===== config.mk =====
export PLATFORM = ihp-sg13g2
export DESIGN_NAME = rd_burst_ctrl
export DESIGN_NICKNAME = d
export VERILOG_FILES = /design/src/rtl/rd_burst_ctrl.sv
export SDC_FILE = /design/constraint.sdc
export NUM_CORES = 1
export LEC_CHECK = 0
export BUFFER_PORTS_ARGS = -buffer_cell sg13g2_buf_2
export CAP_MARGIN = 30
export CORE_ASPECT_RATIO = 1.5
export CORE_MARGIN = 18
export CORE_UTILIZATION = 55
export DETAILED_ROUTE_END_ITERATION = 7
export HOLD_SLACK_MARGIN = 0.05
export PLACE_DENSITY = 0.84
export SLEW_MARGIN = 20
export SYNTH_ARGS = -nofsm -noshare
export SYNTH_HDL_FRONTEND = slang
export SYNTH_SLANG_ARGS = --single-unit

===== constraint.sdc =====
create_clock -name clk -period 1.9 [get_ports clk]
set_clock_uncertainty 0.05 [all_clocks]
set_input_delay 0.19 -clock clk [delete_from_list [all_inputs] [get_ports clk]]
set_output_delay 0.19 -clock clk [all_outputs]
set_load 0.05 [all_outputs]

===== src/rtl/rd_burst_ctrl.sv =====
`default_nettype none
// +----------------------------------------------------------------------------+
// | Module : rd_burst_ctrl                                                     |
// | Burst read controller for the line cache: critical-word-first wrapping    |
// | bursts, directory hit/miss, write-conflict arbitration, line allocation    |
// | and fetch, credit-controlled response FIFO.                                |
// | Rev    : 1.0                                                               |
// +----------------------------------------------------------------------------+
module rd_burst_ctrl #(
   parameter int ADDR_WIDTH = 32,
   parameter int DATA_WIDTH = 32,
   parameter int LIST_DEPTH = 4,
   parameter int LIST_WIDTH = 32,
   parameter int MAX_BURST  = 8,
   parameter int FIFO_DEPTH = 4,
   localparam int c_tw = $clog2(LIST_DEPTH),
   localparam int c_ow = $clog2(LIST_WIDTH),
   localparam int c_lw = (MAX_BURST > 1) ? $clog2(MAX_BURST) : 1
) (
   input  logic                    clk,
   input  logic                    rst_n,
   input  logic                    req_valid,
   output logic                    req_ready,
   input  logic [ADDR_WIDTH-1:0]   req_addr,
   input  logic [c_lw-1:0]         req_len,
   output logic                    rsp_valid,
   input  logic                    rsp_ready,
   output logic [DATA_WIDTH-1:0]   rsp_data,
   output logic                    rsp_last,
   output logic                    dir_req,
   output logic [1:0]              dir_cmd,
   output logic [ADDR_WIDTH-1:0]   dir_index,
   input  logic [2:0]              dir_status,
   input  logic [c_tw-1:0]         dir_tag,
   input  logic [ADDR_WIDTH-1:0]   dir_victim,
   input  logic                    alloc_busy,
   output logic [c_tw-1:0]         dir_upd_tag,
   output logic [2:0]              rd_status,
   output logic [ADDR_WIDTH-1:0]   rd_addr,
   output logic [c_tw-1:0]         rd_tag,
   input  logic [2:0]              wr_status,
   input  logic [ADDR_WIDTH-1:0]   wr_addr,
   input  logic [c_tw-1:0]         wr_tag,
   output logic                    fetch_req,
   input  logic                    fetch_gnt,
   input  logic                    fetch_done,
   output logic [1:0]              fetch_cmd,
   output logic [c_tw-1:0]         fetch_tag,
   output logic [ADDR_WIDTH-1:0]   fetch_addr,
   output logic [ADDR_WIDTH-1:0]   fetch_victim,
   output logic                    mem_ren,
   input  logic                    mem_rready,
   output logic [c_tw+c_ow-1:0]    mem_raddr,
   input  logic [DATA_WIDTH-1:0]   mem_rdata,
   input  logic                    mem_rdata_valid,
   output logic [15:0]             miss_cnt
);

   localparam int c_boff = $clog2(DATA_WIDTH / 8);
   localparam int c_loff = c_boff + c_ow;
   localparam int c_pw   = $clog2(FIFO_DEPTH);
   localparam int c_cw   = c_pw + 1;
   localparam logic [c_cw:0] c_credit = (c_cw + 1)'(FIFO_DEPTH);
   localparam logic [c_ow-1:0] c_last_off = c_ow'(LIST_WIDTH - 1);

   localparam logic [2:0] c_s_idle       = 3'd0;
   localparam logic [2:0] c_s_check      = 3'd1;
   localparam logic [2:0] c_s_wait_conf  = 3'd2;
   localparam logic [2:0] c_s_allocate   = 3'd3;
   localparam logic [2:0] c_s_fetch_req  = 3'd4;
   localparam logic [2:0] c_s_wait_fetch = 3'd5;
   localparam logic [2:0] c_s_stream     = 3'd6;

   logic [2:0]            r_state;
   logic [2:0]            w_next;

   logic [ADDR_WIDTH-1:0] r_line_addr;
   logic [c_ow-1:0]       r_offset;
   logic [c_lw:0]         r_remaining;
   logic [c_tw-1:0]       r_tag;
   logic                  r_miss;
   logic [1:0]            r_miss_st;
   logic [15:0]           r_miss_cnt;
   logic [1:0]            r_fetch_cmd;
   logic [c_tw-1:0]       r_fetch_tag;
   logic [ADDR_WIDTH-1:0] r_fetch_addr;
   logic [ADDR_WIDTH-1:0] r_fetch_victim;

   logic                  r_lq [FIFO_DEPTH];
   logic [c_pw-1:0]       r_lq_wp;
   logic [c_pw-1:0]       r_lq_rp;
   logic [c_cw-1:0]       r_inflight;

   logic [DATA_WIDTH:0]   r_fd [FIFO_DEPTH];
   logic [c_pw-1:0]       r_fd_wp;
   logic [c_pw-1:0]       r_fd_rp;
   logic [c_cw-1:0]       r_fifo_cnt;

   logic                  w_req_fire;
   logic                  w_hit;
   logic [ADDR_WIDTH-1:0] w_req_line;
   logic [c_ow-1:0]       w_req_off;
   logic                  w_conflict;
   logic                  w_alloc;
   logic                  w_credit_ok;
   logic                  w_issue;
   logic                  w_fire;
   logic                  w_last_fire;
   logic                  w_ret;
   logic                  w_pop;

   assign w_req_fire  = req_valid && (r_state == c_s_idle);
   assign w_hit       = (dir_status == 3'b001) || (dir_status == 3'b010);
   assign w_req_line  = (req_addr >> c_loff) << c_loff;
   assign w_req_off   = req_addr[c_loff-1:c_boff];
   assign w_conflict  = ((wr_status == 3'b001) || (wr_status == 3'b010)) && (wr_addr == r_line_addr);
   assign w_alloc     = (r_state == c_s_allocate) && !alloc_busy;

   // Credit counts both queued responses and reads still in flight, so the FIFO can never overflow.
   assign w_credit_ok = ({1'b0, r_fifo_cnt} + {1'b0, r_inflight}) < c_credit;
   assign w_issue     = (r_state == c_s_stream) && (r_remaining != '0) && w_credit_ok;
   assign w_fire      = w_issue && mem_rready;
   assign w_last_fire = w_fire && (r_remaining == (c_lw + 1)'(1));
   assign w_ret       = mem_rdata_valid && (r_inflight != '0);
   assign w_pop       = (r_fifo_cnt != '0) && rsp_ready;

   always_ff @(posedge clk or negedge rst_n) begin
      if (!rst_n) begin
         r_state <= c_s_idle;
      end else begin
         r_state <= w_next;
      end
   end

   always_comb begin
      w_next = r_state;
      case (r_state)
         c_s_idle:       if (req_valid) w_next = w_hit ? c_s_stream : c_s_check;
         c_s_check:      w_next = w_conflict ? c_s_wait_conf : c_s_allocate;
         c_s_wait_conf:  if (wr_status == 3'b011) w_next = c_s_stream;
         c_s_allocate:   if (!alloc_busy) w_next = c_s_fetch_req;
         c_s_fetch_req:  if (fetch_gnt) w_next = c_s_wait_fetch;
         c_s_wait_fetch: if (fetch_done) w_next = c_s_stream;
         c_s_stream:     if (w_last_fire) w_next = c_s_idle;
         default:        w_next = c_s_idle;
      endcase
   end

   always_comb begin
      req_ready   = (r_state == c_s_idle);
      dir_req     = 1'b0;
      dir_cmd     = 2'b00;
      dir_index   = '0;
      dir_upd_tag = '0;
      rd_status   = 3'b000;
      fetch_req   = 1'b0;
      mem_ren     = w_issue;
      case (r_state)
         c_s_idle: begin
            if (req_valid) begin
               dir_req   = 1'b1;
               dir_index = w_req_line;
            end
         end
         c_s_check: rd_status = 3'b001;
         c_s_allocate: begin
            rd_status = 3'b010;
            if (!alloc_busy) begin
               dir_req   = 1'b1;
               dir_cmd   = 2'b10;
               dir_index = r_line_addr;
            end
         end
         c_s_fetch_req: begin
            rd_status = 3'b010;
            fetch_req = 1'b1;
         end
         c_s_wait_fetch: rd_status = 3'b010;
         c_s_stream: begin
            if (r_miss) rd_status = w_last_fire ? 3'b011 : 3'b010;
            if (w_last_fire) begin
               dir_req     = 1'b1;
               dir_cmd     = 2'b11;
               dir_index   = r_line_addr;
               dir_upd_tag = r_tag;
            end
         end
         default: ;
      endcase
   end

   always_ff @(posedge clk or negedge rst_n) begin
      if (!rst_n) begin
         r_line_addr    <= '0;
         r_offset       <= '0;
         r_remaining    <= '0;
         r_tag          <= '0;
         r_miss         <= 1'b0;
         r_miss_st      <= 2'b00;
         r_miss_cnt     <= 16'd0;
         r_fetch_cmd    <= 2'b00;
         r_fetch_tag    <= '0;
         r_fetch_addr   <= '0;
         r_fetch_victim <= '0;
      end else begin
         if (w_req_fire) begin
            r_line_addr <= w_req_line;
            r_offset    <= w_req_off;
            r_remaining <= {1'b0, req_len} + (c_lw + 1)'(1);
            r_tag       <= dir_tag;
            r_miss      <= !w_hit;
            r_miss_st   <= dir_status[1:0];
            if (!w_hit && (r_miss_cnt != 16'hFFFF)) r_miss_cnt <= r_miss_cnt + 16'd1;
         end
         if ((r_state == c_s_wait_conf) && (wr_status == 3'b011)) r_tag <= wr_tag;
         if (w_alloc) begin
            r_tag          <= dir_tag;
            r_fetch_tag    <= dir_tag;
            r_fetch_addr   <= r_line_addr;
            r_fetch_victim <= dir_victim;
            r_fetch_cmd    <= r_miss_st;
         end
         if (w_fire) begin
            r_offset    <= (r_offset == c_last_off) ? '0 : r_offset + c_ow'(1);
            r_remaining <= r_remaining - (c_lw + 1)'(1);
         end
      end
   end

   // Last-bit queue mirrors in-flight reads; its occupancy is the in-flight count.
   always_ff @(posedge clk or negedge rst_n) begin
      if (!rst_n) begin
         for (int i = 0; i < FIFO_DEPTH; i++) r_lq[i] <= 1'b0;
         r_lq_wp    <= '0;
         r_lq_rp    <= '0;
         r_inflight <= '0;
      end else begin
         if (w_fire) begin
            r_lq[r_lq_wp] <= w_last_fire;
            r_lq_wp       <= r_lq_wp + c_pw'(1);
         end
         if (w_ret) r_lq_rp <= r_lq_rp + c_pw'(1);
         case ({w_fire, w_ret})
            2'b10:   r_inflight <= r_inflight + c_cw'(1);
            2'b01:   r_inflight <= r_inflight - c_cw'(1);
            default: r_inflight <= r_inflight;
         endcase
      end
   end

   always_ff @(posedge clk or negedge rst_n) begin
      if (!rst_n) begin
         for (int i = 0; i < FIFO_DEPTH; i++) r_fd[i] <= '0;
         r_fd_wp    <= '0;
         r_fd_rp    <= '0;
         r_fifo_cnt <= '0;
      end else begin
         if (w_ret) begin
            r_fd[r_fd_wp] <= {mem_rdata, r_lq[r_lq_rp]};
            r_fd_wp       <= r_fd_wp + c_pw'(1);
         end
         if (w_pop) r_fd_rp <= r_fd_rp + c_pw'(1);
         case ({w_ret, w_pop})
            2'b10:   r_fifo_cnt <= r_fifo_cnt + c_cw'(1);
            2'b01:   r_fifo_cnt <= r_fifo_cnt - c_cw'(1);
            default: r_fifo_cnt <= r_fifo_cnt;
         endcase
      end
   end

   assign rsp_valid    = (r_fifo_cnt != '0);
   assign rsp_data     = r_fd[r_fd_rp][DATA_WIDTH:1];
   assign rsp_last     = r_fd[r_fd_rp][0];
   assign rd_addr      = r_line_addr;
   assign rd_tag       = r_tag;
   assign fetch_cmd    = r_fetch_cmd;
   assign fetch_tag    = r_fetch_tag;
   assign fetch_addr   = r_fetch_addr;
   assign fetch_victim = r_fetch_victim;
   assign mem_raddr    = w_issue ? {r_tag, r_offset} : '0;
   assign miss_cnt     = r_miss_cnt;

endmodule
`default_nettype wire


== Word-level counts from Yosys, hierarchy flattened ==
Cells that the tools add are included.

* Add/sub/neg operators: 13
* Multipliers: 0
* Divide/modulo/power cells: 0
* Order comparisons: 7
* Equal/unequal tests: 25
* Shift operators: 0
* Multiplexer cells: 49
* Bitwise operators: 4
* Reductions and logical operators: 28

{| class="wikitable"
|+ Operators with widths
! operator !! number
|-
| bitwise mux 132 bit || 1
|-
| two-way mux 33 bit || 3
|-
| two-way mux 32 bit || 3
|-
| case mux 32 bit (3 select lines) || 1
|-
| binary-select mux 33 bit (select 2 bit) || 1
|-
| demux 33 bit (select 2 bit) || 1
|-
| equality test 32 bit || 1
|-
| two-way mux 3 bit || 7
|-
| case mux 3 bit (7 select lines) || 1
|-
| adder 16 x 1 -> 16 bit (second input constant) || 1
|-
| two-way mux 2 bit || 8
|-
| inequality test 16 bit (second input constant) || 1
|-
| equality test 3 x 2 -> 1 bit (second input constant) || 5
|-
| two-way mux 5 bit || 3
|-
| logical AND 1 bit || 13
|-
| >= comparator 3 bit (second input constant) || 4
|-
| inequality test 2 bit (second input constant) || 6
|-
| NOT 2 -> 3 bit || 4
|-
| case mux 3 bit (2 select lines) || 2
|-
| equality test 3 x 1 -> 1 bit (second input constant) || 3
|-
| equality test 3 bit (second input constant) || 3
|-
| two-way mux 1 bit || 9
|-
| nonzero test 3 bit || 3
|-
| adder 2 x 1 -> 2 bit (second input constant) || 4
|-
| 28 further kinds || 38
|}

* Register bits: 269
* Latch bits: 0
* RAM bits: 0
* Memory bits (read-only): 0
* Bits of input ports: 150
* Memories kept: 0

== Logic depth before layout (Yosys ltp) ==
Gate-level depths: netlist of the first run.

* Depth after elaboration: 8
* Mapped depth: 9
* Mapped depth without buffers: 5

== Worst setup path after synthesis of the first run ==
OpenSTA, ideal clock, no wires.

* Kind: register to output
* Start: register r_state[0]
* End: output mem_raddr[4]
* Arrival: 1498 ps
* Setup slack: 162 ps
* Cell stages (with the launch flop): 9
* Buffers on the path: 3
* Cells stage by stage: dfrbpq_1 -> buf_4 -> nand2b_1 -> or4_1 -> buf_4 -> or2_1 -> buf_1 -> nor2_1 -> and2_1

* Word-level cells in the longest chain between the ends: 4

{| class="wikitable"
|+ Ends and longest elaborated chain
! item !! line !! RTL
|-
| start: declaration || 74 || <nowiki>logic [2:0] r_state;</nowiki>
|-
| start signal: assignment || 129 || <nowiki>r_state <= c_s_idle;</nowiki>
|-
| start signal: assignment || 131 || <nowiki>r_state <= w_next;</nowiki>
|-
| equality test 3 bit || 121 || <nowiki>assign w_issue = (r_state == c_s_stream) && (r_remaining != '0) && w_credit_ok;</nowiki>
|-
| logical AND 1 bit (2 in a row) || 121 ||
|-
| net mem_ren || 51 || <nowiki>output logic mem_ren,</nowiki>
|-
| two-way mux 7 bit || 280 || <nowiki>assign mem_raddr = w_issue ? {r_tag, r_offset} : '0;</nowiki>
|-
| end: declaration || 53 || <nowiki>output logic [c_tw+c_ow-1:0] mem_raddr,</nowiki>
|}

The timed path passes the listed nets, and every way through them passes these cells.

== Final worst setup path of the first run ==
* Start: register r_state[0]
* End: output dir_index[11]

* Word-level cells in the longest chain between the ends: 7
* Elaborated cells on any way between the ends: 9
* Those cells by class: 2 x eq/ne; 2 x mux; 5 x reduce/logical

{| class="wikitable"
|+ Ends and longest elaborated chain
! item !! line !! RTL
|-
| equality test 3 bit || 121, 158 ||
|-
| logical AND 1 bit (2 in a row) || 121 ||
|-
| logical AND 1 bit || 122 || <nowiki>assign w_fire = w_issue && mem_rready;</nowiki>
|-
| logical AND 1 bit || 123 || <nowiki>assign w_last_fire = w_fire && (r_remaining == (c_lw + 1)'(1));</nowiki>
|-
| two-way mux 32 bit || 181 || <nowiki>if (w_last_fire) begin</nowiki>
|-
| case mux 32 bit (3 select lines) (*) || 158 || <nowiki>case (r_state)</nowiki>
|-
| end: declaration || 32 || <nowiki>output logic [ADDR_WIDTH-1:0] dir_index,</nowiki>
|}

Mark *: on every way between the ends. The rest lies on a longest branch, timed or not.

==> out/summary.txt, run 1 <==
status -> complete, no violations
post-synthesis cell count -> 945
Combinational Power Share -> 35.4%
Metal4 Wirelength -> 3410 µm
Static Leak -> 984 nW
flops & latches, synth -> 269
fin cells -> 1,501
CP Launch Type -> flop
maximum clock frequency -> 528 MHz
Clk network pwr share -> 18.7%
overall power -> 27.3 mW
Hold Crit Class -> in2reg
port bufs -> 327
Crit Path Class -> reg2out
RSZ-0062 raised after global routing -> yes
DRC Markers -> 0
Clk Latency, worst-skew pair -> 310 ps
hold_sp -> rsp_ready
Pwr Density -> 915 mW/mm²
GP Congestion -> 0.659
grt ovf -> 0
Top FF cell, synth -> dfrbpq_1
CP peak stage delay -> 220 ps
Die Wd -> 201 µm
worst reg2reg path depth -> 8
share of layout cells above drive strength 1 -> 28.3%
post-synth top area cell -> dfrbpq_1
Post-DP HPWL -> 37,700 µm
WL Metal2 -> 29,700 µm
die area -> 0.0570 mm²
Detail Route Metal3 WL -> 23,600 µm
n_diodes -> 0
Tmin final -> 1900 ps
Final Hold Viols -> 0
syn avg cell area -> 23.8 µm²
post-place setup slack -> 206 ps
most common cell in the netlist -> dfrbpq_1
WL/cell -> 37.8 µm
Data arrival, critical path -> 1660 ps
CTS tree -> built
r2r endpoint -> fetch_victim[31]$_DFFE_PN0P_
crit-path cells -> nand2b_1, or4_1, nor4_2, nor2_2, buf_8, o21ai_1, buf_4
io pins -> 352
DR vias/cell -> 6.58
Slew @ Worst Pin -> 433 ps
final worst path period share -> 99.7%
top-area cell type share of the netlist area -> 58.6%
DR pass1 iterations -> 5
Initial Utilization -> 55.6%
Max Slew Vio Count -> 0
Hold Path End -> r_fd_rp[0]$_DFFE_PN0P_
CTS root buf -> buf_8
Syn-to-layout area delta -> 33.0%
CP max-delay cell -> nor4_2
final WL -> 56,800 µm
TritonCTS Sinks -> 269
Internal Power -> 18.7 mW
Synth Warn # -> 1
Rel. slew slack -> 82.7%
Synth cell types -> 35
Clock Tree Buf Depth -> 3
first-pass GRT wire length -> 80,400 µm
Netlist Area Pre-Place -> 0.0225 mm²
Die Ht -> 284 µm
Seq/Total Area, Yosys -> 58.6%
Max-Cap Viols -> 0
DR vias -> 9,881
H-tree Lvls -> 3
final core occ -> 73.9%
Core ar. -> 0.0405 mm²
final design instance area without fill -> 0.0299 mm²
Synth area leaders -> dfrbpq_1 (59%), mux2_1 (17%), mux4_1 (5.9%)
Net Sw Frac -> 31.6%
GRT Overall Usage -> 12.4%
CP Data Required Time -> 1660 ps
n_taps -> 0
Net Switching -> 8.64 mW
Crit Reg-Reg Startpoint -> r_state[0]$_DFFE_PN0P_
Hold Slack -> 89.8 ps
placed inst area -> 0.0259 mm²
Setup WS post-layout -> 4.82 ps
register share of total power -> 45.9%
initial drt markers -> 788
Final nets -> 1,646
vias in the first global route -> 10,200
# fillers -> 1,386
FF-to-FF setup slack -> 200 ps
final setup violation count -> 0
DP Cell Count -> 1,339
nature of the critical path endpoint -> primary output
CP max FO -> 7
setup_tns -> 0 ps
CTS buffer count -> 43
Hold Crit Depth -> 3
max-fanout violation count -> 0
Row Count -> 65
largest net degree at the start of global routing -> 9
Max IR drop VDD -> 10.8 mV
Worst-path clk slew -> 30 ps
synth cell count leaders -> dfrbpq_1 (269), mux2_1 (209), o21ai_1 (63)
ANT nets after route -> 0
initial antenna violation count -> 0
[layout make-up]
cell class / count / area (µm²) / share of cell area [%]
Sequential cell: 269 / 13200 / 44.1
Clock buffer: 50 / 2050 / 6.86
Inverter: 39 / 212 / 0.710
Multi-Input combinational cell: 551 / 8330 / 27.9
Timing Repair Buffer: 570 / 5940 / 19.9
Tie cell: 22 / 160 / 0.534
[worst max path at each step]
| stage | slack, ps | end | start |
|---|---|---|---|
| after floorplan | 160 | mem_raddr[4] | r_state[0]$_DFFE_PN0P_ |
| after global placement | 240 | dir_index[21] | r_state[0]$_DFFE_PN0P_ |
| after detailed placement | 210 | mem_raddr[4] | r_state[0]$_DFFE_PN0P_ |
| after CTS | 10 | dir_index[28] | r_state[0]$_DFFE_PN0P_ |
| after global routing | -90 | dir_index[30] | r_state[0]$_DFFE_PN0P_ |
| final | 5 | dir_index[11] | r_state[0]$_DFFE_PN0P_ |
[sequential cells by signal, summed over array words and instances (netlist names), 4 cells and up]
register and cells:
fetch_addr 25, fetch_victim 32, miss_cnt 16, r_fd 132, r_lq 4, r_offset 5, r_remaining 4, rd_addr 25
[power groups by stage]
stage | registers, mW | logic (mW) | clock network [mW]
6_report | 12.5 | 9.66 | 5.12
5_1_grt | 12.7 | 10.1 | 5.34
4_1_cts | 12.4 | 9.36 | 5.12
2_1_floorplan | 13.5 | 5.38 | 0
3_3_place_gp | 12.3 | 8.99 | 0
3_5_place_dp | 12.4 | 9.12 | 0
[layout by cell type, fill, tap and decap left out, drive strengths merged]
| cell | count |
|---|---|
| nand3b | 8 |
| nor3 | 20 |
| tielo | 22 |
| nor4 | 10 |
| a21oi | 10 |
| o21ai | 63 |
| or4 | 2 |
| and3 | 4 |
| xor2 | 14 |
| nand4 | 12 |
| buf | 521 |
| a21o | 6 |
| inv | 39 |
| mux2 | 209 |
| and2 | 12 |
| nor2 | 17 |
| a22oi | 4 |
| or2 | 6 |
| and4 | 5 |
| nand3 | 18 |
| nand2 | 40 |
| nor2b | 4 |
| nand2b | 7 |
| a221oi | 4 |
| dfrbpq | 269 |
| xnor2 | 40 |
| mux4 | 35 |
| or3 | 1 |
| dlygate4sd3 | 99 |
[layer usage]
metal   GRT usage, %  share of wire (%)  up-vias
Metal1             -                  -     4671
Metal2          30.9                 52     4778
Metal3          18.9                 42      424
Metal4         0.910                6.0        8
Metal5             0              0.048        -
[logic make-up after synthesis]
logic type / synth area share [%]
DFF: 58.6
other: 0.0323
and+or+nand+nor: 6.99
buffers and inverters: 4.30
muxes: 22.8
AOI/OAI and AO/OA: 3.74
xor gates and xnor gates: 3.49
[worst max-delay path: cells and delay by family, from the launching register on]
kind            cells  cell delay (ps)
simple gates        4              700
buf+inv             2              300
compound gates      1              150
flops               1              200
[repair_timing]
action	CTS	global route
setup buffers	3	11
hold buffers	97	2
hold endpoints to repair	163	6
pin swaps	2	6
endpoints found under the setup margin	30	29
gates resized for setup	11	29
No activity file was read; power rests on OpenSTA's default activity.
==> inputs of run 2 (changes only) <==
--- a/config.mk
+++ b/config.mk
@@ -13,6 +13,7 @@
 export DETAILED_ROUTE_END_ITERATION = 7
 export HOLD_SLACK_MARGIN = 0.05
 export PLACE_DENSITY = 0.84
+export REMOVE_ABC_BUFFERS = 1
 export SLEW_MARGIN = 20
 export SYNTH_ARGS = -nofsm -noshare
 export SYNTH_HDL_FRONTEND = slang
==> run 2 against run 1 <==
Critical endpoint is now dir_index[16]; critical path type unchanged; die area did not move; final cell count fell by 0.40%; the flow now finishes with violations (negative setup slack); via count rose by 2.8%; utilization fell by 0.24 points; sequential power barely moved; first-iteration DRC count rose by 20%; fmax fell by 2.2%; hold slack got worse by 17 ps; register-to-register slack got worse by 30 ps; cell area fell by 0.32%; setup slack got worse by 43 ps.
==> out/summary.txt, run 2 (synthesis gave the netlist of run 1 again) <==
failing checks -> negative setup slack
Slew @ Worst Pin -> 335 ps
TritonCTS Sinks -> 269
Tmin final -> 1940 ps
Static Leak -> 989 nW
Largest register FFs -> 132
maximum clock frequency -> 516 MHz
Final nets -> 1,640
final setup violation count -> 2
# fillers -> 1,385
vias in the first global route -> 10,400
Initial Utilization -> 55.6%
DR vias -> 10,200
WL/cell -> 40.2 µm
Setup WS post-layout -> -37.8 ps
Pwr Density -> 925 mW/mm²
port bufs -> 327
n_diodes -> 0
GRT Overall Usage -> 13.2%
Clk Latency, worst-skew pair -> 300 ps
CP max FO -> 5
FF+latch area -> 0.0132 mm²
Max IR drop VDD -> 15.7 mV
CP Data Required Time -> 1660 ps
io pins -> 352
DR vias/cell -> 6.79
WL Metal2 -> 31,800 µm
worst reg2reg path depth -> 8
final worst path period share -> 102%
Hold Crit Class -> in2reg
initial antenna violation count -> 0
DRC Markers -> 0
fin cells -> 1,495
Most flops, register -> r_fd
final WL -> 60,000 µm
Die Wd -> 201 µm
final core occ -> 73.6%
initial drt markers -> 947
top sig layer -> Metal5
CP Launch Type -> flop
Max Slew Vio Count -> 0
area of the multi-input gates -> 0.00833 mm²
Die Ht -> 284 µm
Hold Crit Depth -> 3
CTS tree -> built
Rel. slew slack -> 86.7%
Post-DP HPWL -> 38,400 µm
first-pass GRT wire length -> 85,300 µm
Worst-path clk slew -> 30 ps
RSZ-0062 raised after global routing -> yes
Max-Cap Viols -> 0
Crit Path Class -> reg2out
Final Hold Viols -> 0
ANT nets after route -> 0
Row Count -> 65
Data arrival, critical path -> 1700 ps
max-fanout violation count -> 0
nature of the critical path endpoint -> primary output
largest net degree at the start of global routing -> 9
commonest non-fill, non-tap cell in the layout -> buf_2
CTS buffer count -> 43
share of layout cells above drive strength 1 -> 28.0%
Clock Tree Buf Depth -> 3
CTS root buf -> buf_8
GP Congestion -> 0.661
n_taps -> 0
DP Cell Count -> 1,341
status -> finished, violations left
H-tree Lvls -> 3
hold_sp -> req_addr[2]
Metal4 Wirelength -> 3600 µm
Detail Route Metal3 WL -> 24,500 µm
Syn-to-layout area delta -> 32.5%
CP Launch Point -> r_state[0]$_DFFE_PN0P_
Crit Reg-Reg Startpoint -> r_state[0]$_DFFE_PN0P_
die area -> 0.0570 mm²
DR pass1 iterations -> 4
Core ar. -> 0.0405 mm²
grt ovf -> 0
most frequent cells in the layout -> buf_2 (321), dfrbpq_1 (264), mux2_1 (209)
[run 2: what timing repair did]
item | in CTS | in global routing
setup buffers | 5 | 7
resized for setup | 13 | 30
hold endpoints to repair | 132 | 5
hold buffers | 91 | 3
endpoints found under the setup margin | 34 | 30
pin swaps | 5 | 8
[run 2: cell type report]
class,count,share of cell area (%)
flip-flops and latches,269,44.3
multi-input cells,551,28.0
repair buffers,564,19.6
clock buffers,50,6.88
inverters,39,0.713
tie cells,22,0.536
[run 2: through the flow]
| stage | TNS (ps) | setup slack [ps] | power (mW) | hold slack, ps | instance area (µm²) |
|---|---|---|---|---|---|
| after floorplan | -163570 | -2350 | 18.9 | 218 | 21900 |
| after global placement | 0 | 213 | 21.4 | 231 | 25900 |
| after detailed placement | 0 | 169 | 21.6 | 236 | 25900 |
| after CTS | 0 | 16.5 | 27.0 | 50.6 | 29500 |
| after global routing | -928 | -143 | 28.3 | 50.1 | 29800 |
| final | -64.1 | -37.8 | 27.6 | 72.6 | 29800 |
[run 2: worst paths after layout]
check,slack (ps),to
worst min-delay path,70,r_offset[0]$_DFFE_PN0P_
worst max-delay path,-40,dir_index[16]
worst max register to register,170,fetch_victim[17]$_DFFE_PN0P_
max in group asynchronous,1010,r_fd[117]$_DFFE_PN0P_
worst min register to register,240,r_lq_rp[1]$_DFFE_PN0P_
min in group asynchronous,300,r_fd[44]$_DFFE_PN0P_
[run 2: worst max-delay path, stage by stage (launching register included)]
cell,delay [ps]
dfrbpq_2,190
nand2b_1,100
or4_1,220
nor4_2,240
nor2_2,90
buf_8,100
buf_8,80
buf_8,70
o21ai_1,130
buf_4,170
[run 2: layer usage]
layer / vias up / global-route usage, %
Metal2: 4988 / 34.4
Metal4: 11 / 0.895
Metal1: 4674 / -
Metal3: 485 / 19.0
Metal5: - / 0
[run 2: power breakdown]
group          internal [mW]  total, mW  switching [mW]
Combinational           4.02       9.80            5.78
Sequential              11.2       12.6            1.36
Clock                   3.43       5.17            1.74
Total                   18.7       27.6            8.88
==> inputs of run 3 (changes only) <==
--- a/config.mk
+++ b/config.mk
@@ -11,6 +11,7 @@
 export CORE_MARGIN = 18
 export CORE_UTILIZATION = 55
 export DETAILED_ROUTE_END_ITERATION = 7
+export GPL_TIMING_DRIVEN = 0
 export HOLD_SLACK_MARGIN = 0.05
 export PLACE_DENSITY = 0.84
 export REMOVE_ABC_BUFFERS = 1
==> constraint.sdc (replaced) <==
create_clock -name clk -period 1.9 [get_ports clk]
set_clock_uncertainty 0.05 [all_clocks]
set_input_delay 0.095 -clock clk [delete_from_list [all_inputs] [get_ports clk]]
set_output_delay 0.095 -clock clk [all_outputs]
set_load 0.05 [all_outputs]
==> run 3 against run 2 <==
The run now ends clean; critical path depth unchanged; power down 0.35%; cell area up 0.66%; setup slack better by 46 ps; clock power about the same; die area unchanged; non-clock buffer count up 10; critical path type unchanged; largest cell class unchanged; largest power group unchanged.
==> out/summary.txt, run 3 (synthesis gave the netlist of run 1 again) <==
DR vias/cell -> 6.82
TritonCTS Sinks -> 269
port bufs -> 327
Max Slew Vio Count -> 0
Rel. slew slack -> 82.2%
n_diodes -> 0
RSZ-0062 raised after global routing -> yes
Data arrival, critical path -> 1750 ps
CTS root buf -> buf_8
final worst path period share -> 99.6%
final setup violation count -> 0
Syn-to-layout area delta -> 33.4%
Worst-path clk slew -> 30 ps
grt ovf -> 0
Tmin final -> 1890 ps
Max-Cap Viols -> 0
CP max FO -> 8
GRT Overall Usage -> 12.9%
Most flops, register -> r_fd
Core ar. -> 0.0405 mm²
Die Wd -> 201 µm
DP Cell Count -> 1,324
initial antenna violation count -> 0
GP Congestion -> 0.640
H-tree Lvls -> 3
Post-DP HPWL -> 38,700 µm
Die Ht -> 284 µm
final core occ -> 74.1%
n_taps -> 0
Final Hold Viols -> 0
DR pass1 iterations -> 4
most frequent cells in the layout -> buf_2 (329), dfrbpq_1 (263), mux2_1 (209)
CP Data Required Time -> 1750 ps
Pwr Density -> 916 mW/mm²
CP Launch Type -> flop
fin cells -> 1,505
first-pass GRT wire length -> 84,200 µm
Slew @ Worst Pin -> 447 ps
Static Leak -> 984 nW
DR vias -> 10,300
initial drt markers -> 751
WL/cell -> 39.3 µm
nature of the critical path endpoint -> primary output
vias in the first global route -> 10,500
Crit Path Class -> reg2out
status -> complete, no violations
Hold Crit Class -> in2reg
die area -> 0.0570 mm²
ANT nets after route -> 0
CTS tree -> built
share of layout cells above drive strength 1 -> 28.4%
Max IR drop VDD -> 7.06 mV
CTS buffer count -> 43
largest net degree at the start of global routing -> 9
Initial Utilization -> 55.6%
# fillers -> 1,353
max-fanout violation count -> 0
commonest non-fill, non-tap cell in the layout -> buf_2
Final nets -> 1,650
Largest register FFs -> 132
Row Count -> 65
DRC Markers -> 0
final WL -> 59,200 µm
io pins -> 352
Clk Latency, worst-skew pair -> 300 ps
maximum clock frequency -> 529 MHz
Clock Tree Buf Depth -> 3
-- run 3: final timing paths --
kind | to | startpoint | slack [ps] | cells past startpoint
setup / recovery | dir_index[19] | r_state[0]$_DFFE_PN0P_ | 8 | 9
hold / removal | fetch_victim[29]$_DFFE_PN0P_ | alloc_busy | 110 | 4
setup reg to reg | rd_tag[1]$_DFFE_PN0P_ | r_state[0]$_DFFE_PN0P_ | 60 | 10
hold reg to reg | r_lq_rp[1]$_DFFE_PN0P_ | r_lq_rp[1]$_DFFE_PN0P_ | 240 | 1
max in group asynchronous | r_fd[9]$_DFFE_PN0P_ | rst_n | 600 | 7
min in group asynchronous | r_offset[4]$_DFFE_PN0P_ | rst_n | 320 | 3
-- run 3: area by class of cell --
| type | instances | area, µm² | area share, % |
|---|---|---|---|
| timing repair buffer | 574 | 6030 | 20.1 |
| tie | 22 | 160 | 0.532 |
| clock buffer | 50 | 2050 | 6.84 |
| inverter | 39 | 212 | 0.708 |
| sequential | 269 | 13200 | 44.0 |
| multi-input combinational | 551 | 8340 | 27.8 |
-- run 3: worst max-delay path, stage by stage, from the launching register on --
cell and delay [ps]:
dfrbpq_2 190, nand2b_2 120, or4_1 220, nor4_2 190, buf_4 150, nor2_2 70
buf_8 100, buf_1 80, o21ai_1 130, buf_2 190
-- run 3: metal layers --
metal / global-route usage, % / wire, µm
Metal2: 32.5 / 30800
Metal3: 19.6 / 25200
Metal4: 0.759 / 3120
Metal5: 0 / 49
-- run 3: through the flow --
step / setup slack, ps / instance area, µm² / total power, mW / hold WS (ps) / TNS, ps
floorplan: -2260 / 21900 / 18.9 / 142 / -161000
global placement: -3580 / 24800 / 21.8 / 221 / -806830
detailed placement: -492 / 25700 / 21.5 / 223 / -12290
CTS: 6.98 / 29700 / 26.9 / 84.3 / 0
global route: -79.4 / 30000 / 28.3 / 102 / -943
finish: 8.07 / 30000 / 27.5 / 106 / 0
-- run 3: what timing repair did --
item                                   4_1_cts  5_1_grt
pin swaps                                    6       10
endpoints found under the hold margin      206        0
setup buffers                               11       14
hold buffers                               109        0
gates resized for setup                     34       41
setup endpoints to repair                   65       70
-- run 3: power breakdown --
group	internal (mW)	switching [mW]
Combinational	4.06	5.76
Clock	3.43	1.73
Sequential	11.2	1.25
Total	18.7	8.74
